File: src/rtl/ysyx_23060184_pipe_stage_pkg.sv
//------------------------------------------------------------------------------
// Module   : ysyx_23060184_pipe_stage_pkg
// Brief    : Shared defines for the inter-stage pipeline registers: per-stage
//            payload widths and bit positions inside the control vector.
// Revision : 1.0 - initial release
//------------------------------------------------------------------------------
`default_nettype none

package ysyx_23060184_pipe_stage_pkg;

    // Default widths used by every stage register instance
    localparam int PIPE_CTRL_W = 16;
    localparam int PIPE_DATA_W = 128;

    // Bit positions of the side-effect control vector
    typedef enum logic [3:0] {
        CTRL_REGWRITE = 4'd0,
        CTRL_MEMWRITE = 4'd1,
        CTRL_MEMREAD  = 4'd2,
        CTRL_JAL      = 4'd3,
        CTRL_JALR     = 4'd4,
        CTRL_BRANCH   = 4'd5,
        CTRL_ECALL    = 4'd6,
        CTRL_MRET     = 4'd7,
        CTRL_CSRWRITE = 4'd8
    } ctrl_bit_e;

    // Masks a control vector so it can only carry side effects for a valid beat
    function automatic logic [PIPE_CTRL_W-1:0] gate_ctrl(
        input logic [PIPE_CTRL_W-1:0] ctrl,
        input logic                   valid
    );
        return ctrl & {PIPE_CTRL_W{valid}};
    endfunction

endpackage

`default_nettype wire

File: src/rtl/ysyx_23060184_pipe_entry.sv
//------------------------------------------------------------------------------
// Module   : ysyx_23060184_pipe_entry
// Brief    : One storage slot of a pipeline register: valid bit, control
//            vector and payload. Flush and clear empty the slot and zero the
//            control bits; the payload only returns to zero on reset.
// Revision : 1.0 - initial release
//------------------------------------------------------------------------------
`default_nettype none

module ysyx_23060184_pipe_entry #(
    parameter int CTRL_W = 16,
    parameter int DATA_W = 128
) (
    input  logic              clk,
    input  logic              rst,
    input  logic              i_flush,
    input  logic              i_load,
    input  logic              i_clear,
    input  logic [CTRL_W-1:0] i_ctrl,
    input  logic [DATA_W-1:0] i_data,
    output logic              o_valid,
    output logic [CTRL_W-1:0] o_ctrl,
    output logic [DATA_W-1:0] o_data
);

    logic              r_valid;
    logic [CTRL_W-1:0] r_ctrl;
    logic [DATA_W-1:0] r_data;

    // Slot update: flush beats load, load beats clear; data survives emptying
    always_ff @(posedge clk or posedge rst) begin
        if (rst) begin
            r_valid <= 1'b0;
            r_ctrl  <= '0;
            r_data  <= '0;
        end else if (i_flush) begin
            r_valid <= 1'b0;
            r_ctrl  <= '0;
        end else if (i_load) begin
            r_valid <= 1'b1;
            r_ctrl  <= i_ctrl;
            r_data  <= i_data;
        end else if (i_clear) begin
            r_valid <= 1'b0;
            r_ctrl  <= '0;
        end
    end

    assign o_valid = r_valid;
    assign o_ctrl  = r_ctrl;
    assign o_data  = r_data;

endmodule

`default_nettype wire

File: src/rtl/ysyx_23060184_pipe_stage.sv
//------------------------------------------------------------------------------
// Module   : ysyx_23060184_pipe_stage
// Brief    : Valid/ready inter-stage pipeline register with synchronous flush.
//            Control bits are forced to zero whenever no beat is held.
//            Build option YSYX_23060184_PIPE_SKID_EN adds a second (skid)
//            entry so in_ready comes straight from a flop.
// Revision : 1.0 - initial release
//------------------------------------------------------------------------------
`default_nettype none

module ysyx_23060184_pipe_stage
    import ysyx_23060184_pipe_stage_pkg::*;
#(
    parameter int DATA_W = PIPE_DATA_W,
    parameter int CTRL_W = PIPE_CTRL_W
) (
    input  logic              clk,
    input  logic              reset,
    input  logic              flush,
    input  logic              in_valid,
    output logic              in_ready,
    input  logic [CTRL_W-1:0] in_ctrl,
    input  logic [DATA_W-1:0] in_data,
    output logic              out_valid,
    input  logic              out_ready,
    output logic [CTRL_W-1:0] out_ctrl,
    output logic [DATA_W-1:0] out_data,
    output logic [1:0]        occupancy
);

    logic              w_accept;
    logic              w_deliver;
    logic              w_main_valid;
    logic [CTRL_W-1:0] w_main_ctrl;
    logic [DATA_W-1:0] w_main_data;
    logic              w_main_load;
    logic              w_main_clear;
    logic [CTRL_W-1:0] w_main_ld_ctrl;
    logic [DATA_W-1:0] w_main_ld_data;

    assign w_accept  = in_valid & in_ready;
    assign w_deliver = w_main_valid & out_ready;

    // Head of the stage: this entry always drives the downstream side
    ysyx_23060184_pipe_entry #(
        .CTRL_W (CTRL_W),
        .DATA_W (DATA_W)
    ) u_main (
        .clk     (clk),
        .rst     (reset),
        .i_flush (flush),
        .i_load  (w_main_load),
        .i_clear (w_main_clear),
        .i_ctrl  (w_main_ld_ctrl),
        .i_data  (w_main_ld_data),
        .o_valid (w_main_valid),
        .o_ctrl  (w_main_ctrl),
        .o_data  (w_main_data)
    );

`ifdef YSYX_23060184_PIPE_SKID_EN

    logic              w_skid_valid;
    logic [CTRL_W-1:0] w_skid_ctrl;
    logic [DATA_W-1:0] w_skid_data;
    logic              w_skid_load;
    logic              w_skid_clear;
    logic              w_skid_valid_nxt;
    logic              r_in_ready;

    // Main refills from skid first so beat order is preserved; it only takes
    // the input directly when skid is empty.
    assign w_main_load    = w_deliver ? (w_skid_valid | w_accept)
                                      : (~w_main_valid & w_accept);
    assign w_main_clear   = w_deliver & ~w_skid_valid & ~w_accept;
    assign w_main_ld_ctrl = w_skid_valid ? w_skid_ctrl : in_ctrl;
    assign w_main_ld_data = w_skid_valid ? w_skid_data : in_data;

    // Skid catches a beat that arrives while main is stalled, and drains
    // into main on the next delivery.
    assign w_skid_load  = w_accept & w_main_valid & ~w_deliver;
    assign w_skid_clear = w_deliver & w_skid_valid;

    assign w_skid_valid_nxt = flush       ? 1'b0 :
                              w_skid_load ? 1'b1 :
                              w_skid_clear ? 1'b0 : w_skid_valid;

    ysyx_23060184_pipe_entry #(
        .CTRL_W (CTRL_W),
        .DATA_W (DATA_W)
    ) u_skid (
        .clk     (clk),
        .rst     (reset),
        .i_flush (flush),
        .i_load  (w_skid_load),
        .i_clear (w_skid_clear),
        .i_ctrl  (in_ctrl),
        .i_data  (in_data),
        .o_valid (w_skid_valid),
        .o_ctrl  (w_skid_ctrl),
        .o_data  (w_skid_data)
    );

    // Registered ready: low during reset, then mirrors "skid will be empty"
    always_ff @(posedge clk or posedge reset) begin
        if (reset) begin
            r_in_ready <= 1'b0;
        end else begin
            r_in_ready <= ~w_skid_valid_nxt;
        end
    end

    assign in_ready  = r_in_ready;
    assign occupancy = {1'b0, w_main_valid} + {1'b0, w_skid_valid};

`else

    // Single entry: accept whenever the slot is empty or is being drained now
    assign in_ready       = ~w_main_valid | out_ready;
    assign w_main_load    = w_accept;
    assign w_main_clear   = w_deliver & ~w_accept;
    assign w_main_ld_ctrl = in_ctrl;
    assign w_main_ld_data = in_data;
    assign occupancy      = {1'b0, w_main_valid};

`endif

    assign out_valid = w_main_valid;
    assign out_ctrl  = w_main_ctrl & {CTRL_W{w_main_valid}};
    assign out_data  = w_main_data;

endmodule

`default_nettype wire

File: config.mk
export PLATFORM = ihp-sg13g2
export DESIGN_NAME = ysyx_23060184_pipe_stage
export DESIGN_NICKNAME = d
export VERILOG_FILES = /design/src/rtl/ysyx_23060184_pipe_stage_pkg.sv /design/src/rtl/ysyx_23060184_pipe_entry.sv /design/src/rtl/ysyx_23060184_pipe_stage.sv
export SDC_FILE = /design/constraint.sdc
export NUM_CORES = 1
export LEC_CHECK = 0
export ABC_CLOCK_PERIOD_IN_PS = 3850
export BUFFER_PORTS_ARGS = -buffer_cell sg13g2_buf_1
export CAP_MARGIN = 30
export CORE_ASPECT_RATIO = 1.1
export CORE_UTILIZATION = 48
export DETAILED_ROUTE_END_ITERATION = 12
export PLACE_DENSITY = 0.88
export SLEW_MARGIN = 10
export SYNTH_ARGS = -nofsm -noshare
export SYNTH_HDL_FRONTEND = slang
export SYNTH_HIERARCHICAL = 1
export SYNTH_SLANG_ARGS = --single-unit
File: constraint.sdc
create_clock -name clk -period 3.85 [get_ports clk]
set_input_delay 0.5775 -clock clk [delete_from_list [all_inputs] [get_ports clk]]
set_output_delay 0.5775 -clock clk [all_outputs]
set_load 0.05 [all_outputs]
=== After elaboration in Yosys (flattened, before gate mapping) ===
Cells that the tools add are included.

* Flip-flop bits (word level): 145
* Input port bits: 149
* Logic and storage cells: 19
* Output and inout port bits: 148

* Mux-type cells: 6
* Bitwise operators: 8
* Reduce and logical (&&, ||, !) cells: 2

{| class="wikitable"
|+ Operators with widths
! cell !! count
|-
| 16-bit 2-to-1 mux || 3
|-
| 16-bit AND || 1
|-
| 1-bit AND || 3
|-
| 1-bit 2-to-1 mux || 3
|-
| 1-bit NOT || 3
|-
| 3-bit nonzero test || 1
|-
| 2-bit AND reduction || 1
|-
| 1-bit bitwise OR || 1
|}

=== Logic depth before layout (Yosys ltp) ===
Gate-level depths: netlist of run 1.

* Word-level depth: 8
* Gate-level depth with buffers: 7

=== Cells and area by module ===
The synthesis of run 1 kept the hierarchy.

{| class="wikitable"
|+ Modules (own cells, without submodules)
! module !! sequential area each (µm²) !! times used !! area an instance (µm²) !! cells an instance
|-
| ysyx_23060184_pipe_entry || 7,103.4 || 1 || 10,659.6 || 349
|-
| ysyx_23060184_pipe_stage || 0.0 || 1 || 228.6 || 24
|}

=== Worst setup path after synthesis of run 1 ===
No wires, ideal clock.

* Path kind: input -> register
* Start point: input out_ready
* End point: register u_main.r_data[0] (netlist: u_main/o_data[0])
* Path slack: 2,266 ps
* Arrival: 1,461 ps
* Cell stages on the path: 7
* Required time: 3,727 ps
* Path through: nand2b_2 > and2_1 > buf_8 > nor2b_2 > buf_16 > buf_16 > mux2_1

* Cells in the longest elaborated chain, start to end: 3

{| class="wikitable"
|+ RTL lines
! element !! RTL line !! source
|-
| start: declaration || ysyx_23060184_pipe_stage.sv:25 || <nowiki>input logic out_ready,</nowiki>
|-
| 1-bit bitwise OR || ysyx_23060184_pipe_stage.sv:119 || <nowiki>assign in_ready = ~w_main_valid | out_ready;</nowiki>
|-
| 1-bit AND || ysyx_23060184_pipe_stage.sv:41 || <nowiki>assign w_accept = in_valid & in_ready;</nowiki>
|-
| named net w_accept || ysyx_23060184_pipe_stage.sv:31 || <nowiki>logic w_accept;</nowiki>
|-
| 2-bit AND reduction (no source line) || - ||
|-
| end signal: assignment || ysyx_23060184_pipe_entry.sv:42 || <nowiki>r_data <= i_data;</nowiki>
|-
| end: declaration || ysyx_23060184_pipe_entry.sv:28 || <nowiki>logic [DATA_W-1:0] r_data;</nowiki>
|}

The timed path passes the listed nets, and every way through them passes these cells.
A chain may end at the register's enable or synchronous reset.

=== Final worst setup path of run 1 ===
* Start point: register u_main.r_valid (netlist: u_main/o_valid)
* End point: output out_ctrl[4]

* Cells in the longest elaborated chain, start to end: 1

{| class="wikitable"
|+ RTL lines
! element !! RTL line !! source
|-
| start: declaration || ysyx_23060184_pipe_entry.sv:26 || <nowiki>logic r_valid;</nowiki>
|-
| start signal: assignment || ysyx_23060184_pipe_entry.sv:33 || <nowiki>r_valid <= 1'b0;</nowiki>
|-
| start signal: assignment || ysyx_23060184_pipe_entry.sv:37 || <nowiki>r_valid <= 1'b0;</nowiki>
|-
| start signal: assignment || ysyx_23060184_pipe_entry.sv:40 || <nowiki>r_valid <= 1'b1;</nowiki>
|-
| 16-bit AND || ysyx_23060184_pipe_stage.sv:129 || <nowiki>assign out_ctrl = w_main_ctrl & {CTRL_W{w_main_valid}};</nowiki>
|-
| end: declaration || ysyx_23060184_pipe_stage.sv:26 || <nowiki>output logic [CTRL_W-1:0] out_ctrl,</nowiki>
|}

Every way passes these cells.

==> results of run 1 <==
## logic make-up (layout without fill, tap and decap cells)
family                 count (synthesis)  count (layout)  synth area share
AO/OA/AOI/OAI                         17              17            0.0142
other                                  1               1          0.000667
multiplexers                         128             128             0.213
AND/OR/NAND/NOR                       56              56            0.0525
flip-flops                           145             145             0.652
buffers and inverters                 26             414            0.0670
## sequential cells by signal, summed over array words and instances, names as in the netlist
name,cells
u_main/o_ctrl,16
u_main/o_data,128
u_main/o_valid,1
## metal layers
| layer | part of all wire | vias to the layer above | GRT usage |
|---|---|---|---|
| Metal4 | 0.012 | 2 | 0.00183 |
| Metal1 | - | 2186 | - |
| Metal3 | 0.44 | 42 | 0.139 |
| Metal5 | 0.00017 | - | 0 |
| Metal2 | 0.55 | 1987 | 0.237 |
## cell usage in the layout, fill, tap and decap left out
cell type / count
sg13g2_inv_1: 17
sg13g2_nand3b_1: 16
sg13g2_and2_1: 17
sg13g2_tielo: 1
sg13g2_or2_1: 2
sg13g2_mux2_1: 128
sg13g2_nor2_1: 1
sg13g2_nor2b_2: 1
sg13g2_buf_16: 16
sg13g2_buf_1: 348
sg13g2_o21ai_1: 16
sg13g2_dfrbpq_1: 145
sg13g2_buf_8: 33
sg13g2_a21oi_1: 1
sg13g2_nand2_1: 1
sg13g2_nand2b_2: 1
sg13g2_nand2b_1: 17
## area by class of cell
type | instances | area [µm²] | share of cell area
clock buffer | 49 | 1500 | 0.105
clock inverter | 15 | 81.6 | 0.00572
inverter | 2 | 10.9 | 0.000762
multi-input combinational | 201 | 3050 | 0.213
sequential | 145 | 7100 | 0.497
tie | 1 | 7.26 | 0.000508
timing repair buffer | 348 | 2530 | 0.177
## tightest hold or removal path: stages, from the launching register on
cell and delay [ps]:
sg13g2_dfrbpq_1 180, sg13g2_nand2b_1 40, sg13g2_o21ai_1 50
## worst max path at each step
| stage | from | end | slack (ps) | cells past startpoint |
|---|---|---|---|---|
| floorplan | reset | u_main/o_ctrl[0] | 590 | 1 |
| global placement | out_ready | u_main/o_data[14] | 1720 | 8 |
| detailed placement | out_ready | u_main/o_data[17] | 1660 | 8 |
| CTS | u_main/o_valid | out_ctrl[4] | 1940 | 4 |
| global route | u_main/o_valid | out_ctrl[4] | 1850 | 4 |
| finish | u_main/o_valid | out_ctrl[4] | 1960 | 4 |
## power by group
| group | internal, mW | switching [mW] |
|---|---|---|
| clock network | 1.24 | 0.525 |
| registers | 2.32 | 0.0836 |
| logic | 0.239 | 0.564 |
==> impl_results.html, run 1 <==
<table>
<tr><th>Metric</th><th>Value</th></tr>
<tr><th colspan="2">Outcome</th></tr>
<tr><td>Outcome</td><td>complete, but fails checks</td></tr>
<tr><td>Violated checks</td><td>max-fanout violations</td></tr>
<tr><th colspan="2">Global routing</th></tr>
<tr><td>Global Route Usage Sum</td><td>0.0919</td></tr>
<tr><td>Number of antenna violations at the first check in global routing</td><td>0</td></tr>
<tr><td>Largest net degree at the start of global routing</td><td>17</td></tr>
<tr><td>Wire length of the first global-routing pass</td><td>between 30000 and 40000 µm</td></tr>
<tr><td>Global route overflow</td><td>0</td></tr>
<tr><td>Vias in the first global route</td><td>4697</td></tr>
<tr><th colspan="2">Finish</th></tr>
<tr><td>Filler Cells Inserted</td><td>between 1000 and 1500</td></tr>
<tr><td>Growth of design area from synthesis to finish</td><td>31.2%</td></tr>
<tr><td>Final core utilization</td><td>0.644</td></tr>
<tr><td>Finished Layout Cells</td><td>between 700 and 800</td></tr>
<tr><td>Final non-filler cell area</td><td>around 14000 µm²</td></tr>
<tr><td>Total Nets Final</td><td>between 800 and 900</td></tr>
<tr><td>Ratio of cells with drive above 1 in the final layout</td><td>0.0670</td></tr>
<tr><td>Antenna diode count</td><td>0</td></tr>
<tr><th colspan="2">Setup path</th></tr>
<tr><td>End of the worst register-to-register path</td><td>u_main/o_data[16]</td></tr>
<tr><td>Setup slack of the worst register-to-register path</td><td>approximately 2200 ps</td></tr>
<tr><td>Chain of cells forming the critical path</td><td>buf_1 &gt; buf_1 &gt; and2_1 &gt; buf_1</td></tr>
<tr><td>Kind of capture point of the worst setup path</td><td>output port</td></tr>
<tr><td>R2r worst-path depth</td><td>7</td></tr>
<tr><td>Crit path max-delay cell type</td><td>sg13g2_dfrbpq_1</td></tr>
<tr><td>Category of the worst setup path launch point</td><td>flop</td></tr>
<tr><td>Critical path class</td><td>flop to output port</td></tr>
<tr><td>Reg-to-Reg Start</td><td>u_main/o_valid</td></tr>
<tr><td>Most frequent CP cell</td><td>sg13g2_buf_1</td></tr>
<tr><td>Data arrival at the endpoint of the critical path</td><td>approximately 1300 ps</td></tr>
<tr><td>Critical path peak fanout</td><td>8</td></tr>
<tr><td>Crit path required time</td><td>~3300 ps</td></tr>
<tr><td>Worst path bufs/invs</td><td>3</td></tr>
<tr><td>Crit-path max cell delay</td><td>250 ps</td></tr>
<tr><td>CP top delay family</td><td>buffers and inverters</td></tr>
<tr><th colspan="2">Placed design</th></tr>
<tr><td>Placed wire-length estimate</td><td>around 20000 µm</td></tr>
<tr><td>Final weighted congestion in routability-driven placement</td><td>between 0.6 and 0.7</td></tr>
<tr><td>Number of cells in the design after placement</td><td>~700</td></tr>
<tr><td>Port buffer count</td><td>between 200 and 300</td></tr>
<tr><td>Instance area after placement</td><td>about 13000 µm²</td></tr>
<tr><td>Pre-CTS setup slack</td><td>between 1500 and 2000 ps</td></tr>
<tr><th colspan="2">Synth</th></tr>
<tr><td>Top cells by area, synth</td><td>sg13g2_dfrbpq_1, sg13g2_mux2_1, sg13g2_buf_16</td></tr>
<tr><td>Top cells by instance count after synthesis</td><td>sg13g2_dfrbpq_1, sg13g2_mux2_1, sg13g2_and2_1, sg13g2_nand2b_1</td></tr>
<tr><td>Number of synthesized register bits</td><td>145</td></tr>
<tr><td>Top FF cell, synth</td><td>sg13g2_dfrbpq_1</td></tr>
<tr><td>Cell with the most instances after synthesis</td><td>sg13g2_dfrbpq_1</td></tr>
<tr><td>Mean instance size in the synthesized netlist</td><td>about 30 µm²</td></tr>
<tr><td>Synth Net Count</td><td>522</td></tr>
<tr><td>Top cell type by total area after synthesis</td><td>sg13g2_dfrbpq_1</td></tr>
<tr><td>YS warnings</td><td>4</td></tr>
<tr><td>Sequential cell area fraction in the yosys report</td><td>0.652</td></tr>
<tr><td>Proportion of netlist area held by the largest area contributor</td><td>0.652</td></tr>
<tr><td>Post-synthesis instance area</td><td>10900 µm²</td></tr>
<tr><td>Netlist cell types</td><td>17</td></tr>
<tr><td>Syn Inst Count</td><td>373</td></tr>
<tr><th colspan="2">Die</th></tr>
<tr><td>Starting density of the core</td><td>0.491</td></tr>
<tr><td>Number of well taps</td><td>0</td></tr>
<tr><td>Die Wd</td><td>around 180 µm</td></tr>
<tr><td>Placement Rows</td><td>41</td></tr>
<tr><td>I/O pin cnt</td><td>a little under 300</td></tr>
<tr><td>Die span in y</td><td>193 µm</td></tr>
<tr><td>Area of the core</td><td>22200 µm²</td></tr>
<tr><td>DIE AREA</td><td>about 34000 µm²</td></tr>
<tr><th colspan="2">STA</th></tr>
<tr><td>Final worst-path cycle share</td><td>0.490</td></tr>
<tr><td>Skew final</td><td>around 7.4 ps</td></tr>
<tr><td>Fmax</td><td>530 MHz</td></tr>
<tr><td>Pins over their fanout limit</td><td>1</td></tr>
<tr><td>TNS Setup</td><td>0 ps</td></tr>
<tr><td>Tmin final</td><td>around 1900 ps</td></tr>
<tr><td>Final hold slack</td><td>301 ps</td></tr>
<tr><td>Total count of hold-check failures in the final report</td><td>0</td></tr>
<tr><td>Max-Slew Margin vs Limit</td><td>0.900</td></tr>
<tr><td>Setup repair after global routing missed its margin</td><td>no</td></tr>
<tr><td>Max-slew violations</td><td>0</td></tr>
<tr><td>Worst Tran Pin Value</td><td>252 ps</td></tr>
<tr><td>PnR worst setup slack</td><td>1960 ps</td></tr>
<tr><td>Final-report setup violation count</td><td>0</td></tr>
<tr><th colspan="2">Routing</th></tr>
<tr><td>Wire length per cell after detailed routing</td><td>31.5 µm</td></tr>
<tr><td>Vias per inst</td><td>approximately 5.5</td></tr>
<tr><td>Iteration-0 DRC Markers</td><td>222</td></tr>
<tr><td>Count of unresolved DRC violations after routing</td><td>0</td></tr>
<tr><td>Length of routed Metal3 wiring</td><td>approximately 10000 µm</td></tr>
<tr><td>Overall routed net length</td><td>~24000 µm</td></tr>
<tr><td>WL Metal4</td><td>283 µm</td></tr>
<tr><td>Routed Antenna Nets</td><td>0</td></tr>
<tr><td>Via count of the routed design</td><td>about 4200</td></tr>
<tr><td>First-pass iteration count of the detailed router</td><td>4</td></tr>
<tr><td>Wire length on Metal2</td><td>about 13000 µm</td></tr>
<tr><th colspan="2">Clock network</th></tr>
<tr><td>Buffers inserted during post-CTS setup optimization</td><td>0</td></tr>
<tr><td>H-Tree Level Count</td><td>5</td></tr>
<tr><td>Count of clock tree sinks</td><td>about 150</td></tr>
<tr><td>Worst-case clock buffer depth</td><td>3</td></tr>
<tr><td>TritonCTS Buffers</td><td>between 40 and 50</td></tr>
<tr><td>Clock tree from TritonCTS</td><td>built</td></tr>
<tr><td>Number of buffers inserted for hold repair after clock tree synthesis</td><td>0</td></tr>
<tr><td>CTS Root Buffer Type</td><td>sg13g2_buf_8</td></tr>
<tr><td>Reg clk slew, reported paths</td><td>~30 ps</td></tr>
<tr><td>Resized Gates After CTS</td><td>0</td></tr>
<tr><td>Insertion delay to the later sink of the worst-skew pair</td><td>~360 ps</td></tr>
<tr><th colspan="2">Min path</th></tr>
<tr><td>Min-Delay Path Depth</td><td>2</td></tr>
<tr><td>Path type of the worst min-delay path</td><td>flop to flop</td></tr>
<tr><td>WHS Endpoint</td><td>u_main/o_ctrl[3]</td></tr>
<tr><td>Hold path start</td><td>u_main/o_ctrl[3]</td></tr>
<tr><th colspan="2">Power</th></tr>
<tr><td>Peak supply drop</td><td>between 2 and 3 mV</td></tr>
<tr><td>Leak Pwr</td><td>609 nW</td></tr>
<tr><td>Total power consumption of the routed design</td><td>4.97 mW</td></tr>
<tr><td>Power per Cell Area</td><td>roughly 350 nW/µm²</td></tr>
<tr><th colspan="2">Flow run</th></tr>
<tr><td>Max-cap violation count</td><td>0</td></tr>
</table>
No activity file was read; power rests on OpenSTA's default activity.
==> run 2, diff against run 1 <==
--- a/config.mk
+++ b/config.mk
@@ -5,7 +5,7 @@
 export SDC_FILE = /design/constraint.sdc
 export NUM_CORES = 1
 export LEC_CHECK = 0
-export ABC_CLOCK_PERIOD_IN_PS = 3850
+export ABC_CLOCK_PERIOD_IN_PS = 1800
 export BUFFER_PORTS_ARGS = -buffer_cell sg13g2_buf_1
 export CAP_MARGIN = 30
 export CORE_ASPECT_RATIO = 1.1
==> constraint.sdc (replaced) <==
create_clock -name clk -period 1.8 [get_ports clk]
set_input_delay 0.27 -clock clk [delete_from_list [all_inputs] [get_ports clk]]
set_output_delay 0.27 -clock clk [all_outputs]
set_load 0.05 [all_outputs]
==> impl_results.html, run 2 (synthesis results as in run 1) <==
<table>
<tr><th>Metric</th><th>Value</th></tr>
<tr><th colspan="2">STA</th></tr>
<tr><td>Max-Slew Margin vs Limit</td><td>0.895 (-0.00474)</td></tr>
<tr><td>Skew final</td><td>3.64 ps (-3.81 ps)</td></tr>
<tr><td>Worst Tran Pin Value</td><td>263 ps (+11.9 ps)</td></tr>
<tr><td>Pins over their fanout limit</td><td>1 (unchanged)</td></tr>
<tr><td>Final worst-path cycle share</td><td>0.776</td></tr>
<tr><td>Max-slew violations</td><td>0 (unchanged)</td></tr>
<tr><td>Fmax</td><td>slightly above 700 MHz</td></tr>
<tr><td>Final-report setup violation count</td><td>0 (unchanged)</td></tr>
<tr><td>Total count of hold-check failures in the final report</td><td>0 (unchanged)</td></tr>
<tr><td>TNS Setup</td><td>0 ps (unchanged)</td></tr>
<tr><td>Setup repair after global routing missed its margin</td><td>no</td></tr>
<tr><td>Tmin final</td><td>between 1000 and 1500 ps</td></tr>
<tr><th colspan="2">Setup path</th></tr>
<tr><td>Data arrival at the endpoint of the critical path</td><td>1130 ps (-180 ps)</td></tr>
<tr><td>Kind of capture point of the worst setup path</td><td>output port</td></tr>
<tr><td>R2r worst-path depth</td><td>7 (unchanged)</td></tr>
<tr><td>Reg-to-Reg Start</td><td>u_main/o_valid</td></tr>
<tr><td>Category of the worst setup path launch point</td><td>flop</td></tr>
<tr><td>Crit path required time</td><td>1530 ps (-1740 ps)</td></tr>
<tr><td>Critical path class</td><td>flop to output port</td></tr>
<tr><td>Critical path peak fanout</td><td>8 (unchanged)</td></tr>
<tr><td>Critical path origin</td><td>u_main/o_valid</td></tr>
<tr><th colspan="2">Clock network</th></tr>
<tr><td>Resized Gates After CTS</td><td>0 (unchanged)</td></tr>
<tr><td>Worst-case clock buffer depth</td><td>3 (unchanged)</td></tr>
<tr><td>Clock tree from TritonCTS</td><td>built</td></tr>
<tr><td>Buffers inserted during post-CTS setup optimization</td><td>0 (unchanged)</td></tr>
<tr><td>CTS Root Buffer Type</td><td>sg13g2_buf_8</td></tr>
<tr><td>H-Tree Level Count</td><td>5 (unchanged)</td></tr>
<tr><td>Reg clk slew, reported paths</td><td>20 ps (about the same)</td></tr>
<tr><td>Count of clock tree sinks</td><td>145 (unchanged)</td></tr>
<tr><td>TritonCTS Buffers</td><td>49 (unchanged)</td></tr>
<tr><td>Number of buffers inserted for hold repair after clock tree synthesis</td><td>0 (unchanged)</td></tr>
<tr><td>Insertion delay to the later sink of the worst-skew pair</td><td>360 ps (about the same)</td></tr>
<tr><th colspan="2">Die</th></tr>
<tr><td>DIE AREA</td><td>34500 µm² (unchanged)</td></tr>
<tr><td>Area of the core</td><td>22200 µm² (unchanged)</td></tr>
<tr><td>Number of well taps</td><td>0 (unchanged)</td></tr>
<tr><td>Die span in y</td><td>193 µm (unchanged)</td></tr>
<tr><td>Starting density of the core</td><td>0.491 (unchanged)</td></tr>
<tr><td>Placement Rows</td><td>41 (unchanged)</td></tr>
<tr><td>I/O pin cnt</td><td>297 (unchanged)</td></tr>
<tr><td>Die Wd</td><td>179 µm (unchanged)</td></tr>
<tr><th colspan="2">Finish</th></tr>
<tr><td>Total Nets Final</td><td>903 (+0.67%)</td></tr>
<tr><td>Leading cell type in the layout, fill and taps excluded</td><td>sg13g2_buf_1</td></tr>
<tr><td>Flip-flop count of the largest register, all copies and words added</td><td>128 (unchanged)</td></tr>
<tr><td>Commonest cells after routing, fill and taps aside</td><td>sg13g2_buf_1, sg13g2_dfrbpq_1, sg13g2_mux2_1</td></tr>
<tr><td>Ratio of cells with drive above 1 in the final layout</td><td>0.0860 (+0.0190)</td></tr>
<tr><td>Final non-filler cell area</td><td>14400 µm² (+0.98%)</td></tr>
<tr><td>Filler Cells Inserted</td><td>974 (-4.3%)</td></tr>
<tr><td>Growth of design area from synthesis to finish</td><td>32.4%</td></tr>
<tr><td>Antenna diode count</td><td>0 (unchanged)</td></tr>
<tr><th colspan="2">Routing</th></tr>
<tr><td>First-pass iteration count of the detailed router</td><td>4 (unchanged)</td></tr>
<tr><td>Routed Antenna Nets</td><td>0 (unchanged)</td></tr>
<tr><td>Count of unresolved DRC violations after routing</td><td>0 (unchanged)</td></tr>
<tr><td>Iteration-0 DRC Markers</td><td>199 (-10%)</td></tr>
<tr><td>Vias per inst</td><td>5.53 (-0.22%)</td></tr>
<tr><td>Overall routed net length</td><td>24600 µm (+2.3%)</td></tr>
<tr><td>Via count of the routed design</td><td>4241 (+0.57%)</td></tr>
<tr><td>Wire length per cell after detailed routing</td><td>32.0 µm (+1.5%)</td></tr>
<tr><th colspan="2">Global routing</th></tr>
<tr><td>Global Route Usage Sum</td><td>0.0923 (+0.000404)</td></tr>
<tr><td>Largest net degree at the start of global routing</td><td>17 (unchanged)</td></tr>
<tr><td>Number of antenna violations at the first check in global routing</td><td>0 (unchanged)</td></tr>
<tr><td>Global route overflow</td><td>0 (unchanged)</td></tr>
<tr><td>Wire length of the first global-routing pass</td><td>35600 µm (+0.28%)</td></tr>
<tr><td>Vias in the first global route</td><td>4704 (+0.15%)</td></tr>
<tr><th colspan="2">Power</th></tr>
<tr><td>Sequential share of power</td><td>0.482 (about the same)</td></tr>
<tr><td>Cell-internal power</td><td>8.14 mW (+110%)</td></tr>
<tr><td>Clock share of power</td><td>0.355 (about the same)</td></tr>
<tr><td>Peak supply drop</td><td>14.1 mV (+410%)</td></tr>
<tr><td>Switching pwr</td><td>2.53 mW (+120%)</td></tr>
<tr><td>Power per Cell Area</td><td>739 nW/µm² (+110%)</td></tr>
<tr><td>Leak Pwr</td><td>611 nW (+0.25%)</td></tr>
<tr><td>Sw frac</td><td>0.237 (+0.00114)</td></tr>
<tr><td>Combinational cell fraction of total power</td><td>0.163 (+0.002)</td></tr>
<tr><th colspan="2">Placed design</th></tr>
<tr><td>Final weighted congestion in routability-driven placement</td><td>0.608 (-1.8%)</td></tr>
<tr><td>Placed wire-length estimate</td><td>20100 µm (+2.1%)</td></tr>
<tr><td>Instance area after placement</td><td>12800 µm² (+1.1%)</td></tr>
<tr><td>Port buffer count</td><td>295 (unchanged)</td></tr>
<tr><th colspan="2">Min path</th></tr>
<tr><td>Path type of the worst min-delay path</td><td>primary input to flop</td></tr>
<tr><td>Hold path start</td><td>in_ctrl[1]</td></tr>
<tr><td>Min-Delay Path Depth</td><td>3 (+1)</td></tr>
<tr><th colspan="2">Outcome</th></tr>
<tr><td>Violated checks</td><td>max-fanout violations</td></tr>
<tr><td>Outcome</td><td>complete, but fails checks</td></tr>
<tr><th colspan="2">Flow run</th></tr>
<tr><td>Max-cap violation count</td><td>0 (unchanged)</td></tr>
</table>
==> run 2: cell count changes in the layout (fill, tap and decap cells not counted) <==
cell and change:
sg13g2_buf_4 +2, sg13g2_buf_2 +8, sg13g2_inv_1 -1, sg13g2_inv_2 +1
sg13g2_buf_1 -8, sg13g2_buf_8 +4
==> run 2: power by group through the flow <==
stage	sequential, mW	clock [mW]	combinational [mW]
after floorplan	5.95	0	0.499
after global placement	5.15	0	1.72
after detailed placement	5.17	0	1.75
after CTS	5.15	3.82	1.76
after global routing	5.18	3.96	1.81
final	5.14	3.78	1.74
==> run 2: metal layers <==
metal	global-route usage	wire (µm)	vias to the layer above
Metal1	-	-	2191
Metal4	0.00105	555	2
Metal5	0	1	-
Metal2	0.242	13500	1956
Metal3	0.137	10500	92
==> run 2: final timing paths <==
path	slack, ps	to
min in group asynchronous	220	u_main/o_data[106]
max reg2reg	460	u_main/o_data[114]
max in group asynchronous	1030	u_main/o_data[40]
max	400	out_ctrl[10]
min reg2reg	300	u_main/o_ctrl[13]
min	80	u_main/o_ctrl[1]
==> run 2: worst max-delay path: stages, from the launching register on <==
cell and delay, ps:
sg13g2_dfrbpq_1 250, sg13g2_buf_1 180, sg13g2_and2_1 130, sg13g2_buf_1 210
==> run 2: layout make-up <==
| type | instances | area, µm² | share of cell area |
|---|---|---|---|
| flip-flops and latches | 145 | 7100 | 0.493 |
| tie cells | 1 | 7.26 | 0.000503 |
| clock inverters | 15 | 81.6 | 0.00566 |
| multi-input cells | 201 | 3050 | 0.211 |
| clock buffers | 49 | 1500 | 0.104 |
| inverters | 2 | 12.7 | 0.000881 |
| repair buffers | 354 | 2660 | 0.185 |
==> run 2: stage by stage <==
stage	hold WS (ps)	cells	worst slack [ps]	power, mW	utilization
global placement	288	703	366	6.86	0.579
floorplan	276	373	59.6	6.45	-
detailed placement	291	703	337	6.92	0.579
CTS	65.7	767	392	10.7	0.651
global route	65.0	767	315	11.0	0.651
finish	82.8	767	403	10.7	0.651
==> run 3, diff against run 2 <==
--- a/config.mk
+++ b/config.mk
@@ -5,13 +5,13 @@
 export SDC_FILE = /design/constraint.sdc
 export NUM_CORES = 1
 export LEC_CHECK = 0
-export ABC_CLOCK_PERIOD_IN_PS = 1800
+export ABC_CLOCK_PERIOD_IN_PS = 1200
 export BUFFER_PORTS_ARGS = -buffer_cell sg13g2_buf_1
 export CAP_MARGIN = 30
 export CORE_ASPECT_RATIO = 1.1
-export CORE_UTILIZATION = 48
+export CORE_UTILIZATION = 43
 export DETAILED_ROUTE_END_ITERATION = 12
-export PLACE_DENSITY = 0.88
+export PLACE_DENSITY = 0.83
 export SLEW_MARGIN = 10
 export SYNTH_ARGS = -nofsm -noshare
 export SYNTH_HDL_FRONTEND = slang
==> constraint.sdc (replaced) <==
create_clock -name clk -period 1.2 [get_ports clk]
set_input_delay 0.18 -clock clk [delete_from_list [all_inputs] [get_ports clk]]
set_output_delay 0.18 -clock clk [all_outputs]
set_load 0.05 [all_outputs]
==> impl_results.html, run 3 (synthesis results as in run 1) <==
<table>
<tr><th>Metric</th><th>Value</th></tr>
<tr><th colspan="2">Routing</th></tr>
<tr><td>WL Metal4</td><td>1150 µm (+110%)</td></tr>
<tr><td>Iteration-0 DRC Markers</td><td>323 (+62%)</td></tr>
<tr><td>Wire length per cell after detailed routing</td><td>34.3 µm (+7.0%)</td></tr>
<tr><td>Overall routed net length</td><td>30700 µm (+25%)</td></tr>
<tr><td>First-pass iteration count of the detailed router</td><td>4 (unchanged)</td></tr>
<tr><td>Wire length on Metal2</td><td>17200 µm (+28%)</td></tr>
<tr><td>Routed Antenna Nets</td><td>0 (unchanged)</td></tr>
<tr><td>Vias per inst</td><td>5.65 (+2.2%)</td></tr>
<tr><td>Length of routed Metal3 wiring</td><td>12400 µm (+18%)</td></tr>
<tr><td>Count of unresolved DRC violations after routing</td><td>0 (unchanged)</td></tr>
<tr><td>Via count of the routed design</td><td>5071 (+20%)</td></tr>
<tr><th colspan="2">Finish</th></tr>
<tr><td>Ratio of cells with drive above 1 in the final layout</td><td>0.123 (+0.0366)</td></tr>
<tr><td>Total Nets Final</td><td>1033 (+14%)</td></tr>
<tr><td>Leading cell type in the layout, fill and taps excluded</td><td>sg13g2_buf_1</td></tr>
<tr><td>Commonest cells after routing, fill and taps aside</td><td>sg13g2_buf_1, sg13g2_dfrbpq_1, sg13g2_mux2_1</td></tr>
<tr><td>Finished Layout Cells</td><td>897 (+17%)</td></tr>
<tr><td>Growth of design area from synthesis to finish</td><td>55.1%</td></tr>
<tr><td>Flip-flop count of the largest register, all copies and words added</td><td>128 (unchanged)</td></tr>
<tr><td>Antenna diode count</td><td>0 (unchanged)</td></tr>
<tr><th colspan="2">Placed design</th></tr>
<tr><td>Port buffer count</td><td>295 (unchanged)</td></tr>
<tr><td>Number of cells in the design after placement</td><td>710 (+1.0%)</td></tr>
<tr><td>Final weighted congestion in routability-driven placement</td><td>0.633 (+4.2%)</td></tr>
<tr><td>Placed wire-length estimate</td><td>20100 µm (+0.27%)</td></tr>
<tr><th colspan="2">Die</th></tr>
<tr><td>Die Wd</td><td>187 µm (+4.5%)</td></tr>
<tr><td>DIE AREA</td><td>37700 µm² (+9.4%)</td></tr>
<tr><td>Starting density of the core</td><td>0.443 (-0.0481)</td></tr>
<tr><td>I/O pin cnt</td><td>297 (unchanged)</td></tr>
<tr><td>Area of the core</td><td>24600 µm² (+11%)</td></tr>
<tr><td>Placement Rows</td><td>43 (+4.9%)</td></tr>
<tr><td>Number of well taps</td><td>0 (unchanged)</td></tr>
<tr><td>Die span in y</td><td>202 µm (+4.6%)</td></tr>
<tr><th colspan="2">Setup path</th></tr>
<tr><td>Worst path bufs/invs</td><td>3 (+1)</td></tr>
<tr><td>Crit path required time</td><td>1020 ps (-510 ps)</td></tr>
<tr><td>Chain of cells forming the critical path</td><td>buf_8 &gt; buf_8 &gt; and2_1 &gt; buf_4</td></tr>
<tr><td>Crit path max-delay cell type</td><td>sg13g2_dfrbpq_2</td></tr>
<tr><td>Critical path peak fanout</td><td>8 (unchanged)</td></tr>
<tr><td>Category of the worst setup path launch point</td><td>flop</td></tr>
<tr><td>CP top delay family</td><td>buffers and inverters</td></tr>
<tr><td>Most frequent CP cell</td><td>sg13g2_buf_8</td></tr>
<tr><td>Critical path class</td><td>flop to output port</td></tr>
<tr><td>Kind of capture point of the worst setup path</td><td>output port</td></tr>
<tr><td>Data arrival at the endpoint of the critical path</td><td>970 ps (-160 ps)</td></tr>
<tr><td>Crit-path max cell delay</td><td>210 ps (-40 ps)</td></tr>
<tr><th colspan="2">Global routing</th></tr>
<tr><td>Global route overflow</td><td>0 (unchanged)</td></tr>
<tr><td>Number of antenna violations at the first check in global routing</td><td>0 (unchanged)</td></tr>
<tr><td>Vias in the first global route</td><td>5354 (+14%)</td></tr>
<tr><td>Largest net degree at the start of global routing</td><td>17 (unchanged)</td></tr>
<tr><td>Wire length of the first global-routing pass</td><td>44000 µm (+23%)</td></tr>
<tr><td>Global Route Usage Sum</td><td>0.105 (+0.0127)</td></tr>
<tr><th colspan="2">Flow run</th></tr>
<tr><td>Max-cap violation count</td><td>0 (unchanged)</td></tr>
<tr><th colspan="2">Clock network</th></tr>
<tr><td>Worst-case clock buffer depth</td><td>3 (unchanged)</td></tr>
<tr><td>Clock tree from TritonCTS</td><td>built</td></tr>
<tr><td>Count of clock tree sinks</td><td>145 (unchanged)</td></tr>
<tr><td>Reg clk slew, reported paths</td><td>30 ps (about the same)</td></tr>
<tr><td>H-Tree Level Count</td><td>5 (unchanged)</td></tr>
<tr><td>Insertion delay to the later sink of the worst-skew pair</td><td>370 ps (about the same)</td></tr>
<tr><td>TritonCTS Buffers</td><td>49 (unchanged)</td></tr>
<tr><td>CTS Root Buffer Type</td><td>sg13g2_buf_8</td></tr>
<tr><th colspan="2">STA</th></tr>
<tr><td>Tmin final</td><td>1150 ps</td></tr>
<tr><td>Final-report setup violation count</td><td>0 (unchanged)</td></tr>
<tr><td>Fmax</td><td>roughly 870 MHz</td></tr>
<tr><td>Total count of hold-check failures in the final report</td><td>0 (unchanged)</td></tr>
<tr><td>Final hold slack</td><td>14.6 ps (-68.2 ps)</td></tr>
<tr><td>Max-slew violations</td><td>0 (unchanged)</td></tr>
<tr><td>Worst Tran Pin Value</td><td>256 ps (-7.42 ps)</td></tr>
<tr><td>Max-Slew Margin vs Limit</td><td>0.898 (+0.00296)</td></tr>
<tr><td>Pins over their fanout limit</td><td>1 (unchanged)</td></tr>
<tr><td>Final worst-path cycle share</td><td>0.957</td></tr>
<tr><td>Skew final</td><td>4.02 ps (+0.377 ps)</td></tr>
<tr><td>TNS Setup</td><td>0 ps (unchanged)</td></tr>
<tr><th colspan="2">Outcome</th></tr>
<tr><td>Outcome</td><td>complete, but fails checks</td></tr>
<tr><td>Violated checks</td><td>max-fanout violations</td></tr>
<tr><th colspan="2">Power</th></tr>
<tr><td>Power per Cell Area</td><td>974 nW/µm² (+32%)</td></tr>
<tr><td>Leak Pwr</td><td>685 nW (+12%)</td></tr>
<tr><td>Peak supply drop</td><td>7.26 mV (-49%)</td></tr>
<tr><th colspan="2">Min path</th></tr>
<tr><td>Path type of the worst min-delay path</td><td>primary input to flop</td></tr>
</table>
==> run 3: cell count changes in the layout (fill, tap and decap cells not counted) <==
cell,delta
sg13g2_buf_16,+2
sg13g2_and2_2,+1
sg13g2_dlygate4sd3_1,+122
sg13g2_and2_1,-1
sg13g2_buf_4,+3
sg13g2_buf_2,+20
sg13g2_inv_4,+1
sg13g2_buf_8,+17
sg13g2_dfrbpq_1,-1
sg13g2_buf_1,-34
sg13g2_inv_2,-1
sg13g2_dfrbpq_2,+1
==> run 3: power breakdown <==
group	internal [mW]	switching [mW]
Clock	3.99	1.72
Combinational	1.07	1.93
Sequential	7.44	0.299
==> run 3: cell type report <==
cell class                      count  area [µm²]
Clock buffer                       49        1500
Sequential cell                   145        7110
Timing Repair Buffer              484        5130
Tie cell                            1        7.26
Multi-Input combinational cell    201        3050
Inverter                            2        16.3
Clock inverter                     15        81.6
Fill cell                         918        7690
==> run 3: final timing paths <==
check | startpoint | end | slack [ps] | depth (start not counted)
max in group asynchronous | reset | u_main/o_data[41] | 680 | 4
min in group asynchronous | reset | u_main/o_data[62] | 200 | 3
min | in_data[29] | u_main/o_data[29] | 10 | 2
max reg2reg | u_main/o_valid | u_main/o_data[25] | 70 | 7
max | u_main/o_valid | out_ctrl[15] | 50 | 4
min reg2reg | u_main/o_ctrl[7] | u_main/o_ctrl[7] | 300 | 2
==> run 3: what timing repair did <==
action	4_1_cts	5_1_grt
cloned	0	0
resized for setup	16	18
endpoints found under the hold margin	114	8
setup endpoints to repair	13	25
hold buffers	114	8
setup buffers	1	0
==> run 3: through the flow <==
step	setup slack (ps)	area [µm²]	total power, mW	utilization
2_1_floorplan	-83.1	10900	9.67	-
3_3_place_gp	-0.197	13200	10.4	0.536
3_5_place_dp	-38.9	13200	10.4	0.536
4_1_cts	2.04	16700	16.4	0.679
5_1_grt	-5.92	16900	16.9	0.687
6_report	52.0	16900	16.4	0.687
==> run 3: metal layers <==
metal	share of wire	GRT usage
Metal5	0	0
Metal4	0.037	0.00228
Metal3	0.40	0.150
Metal2	0.56	0.279
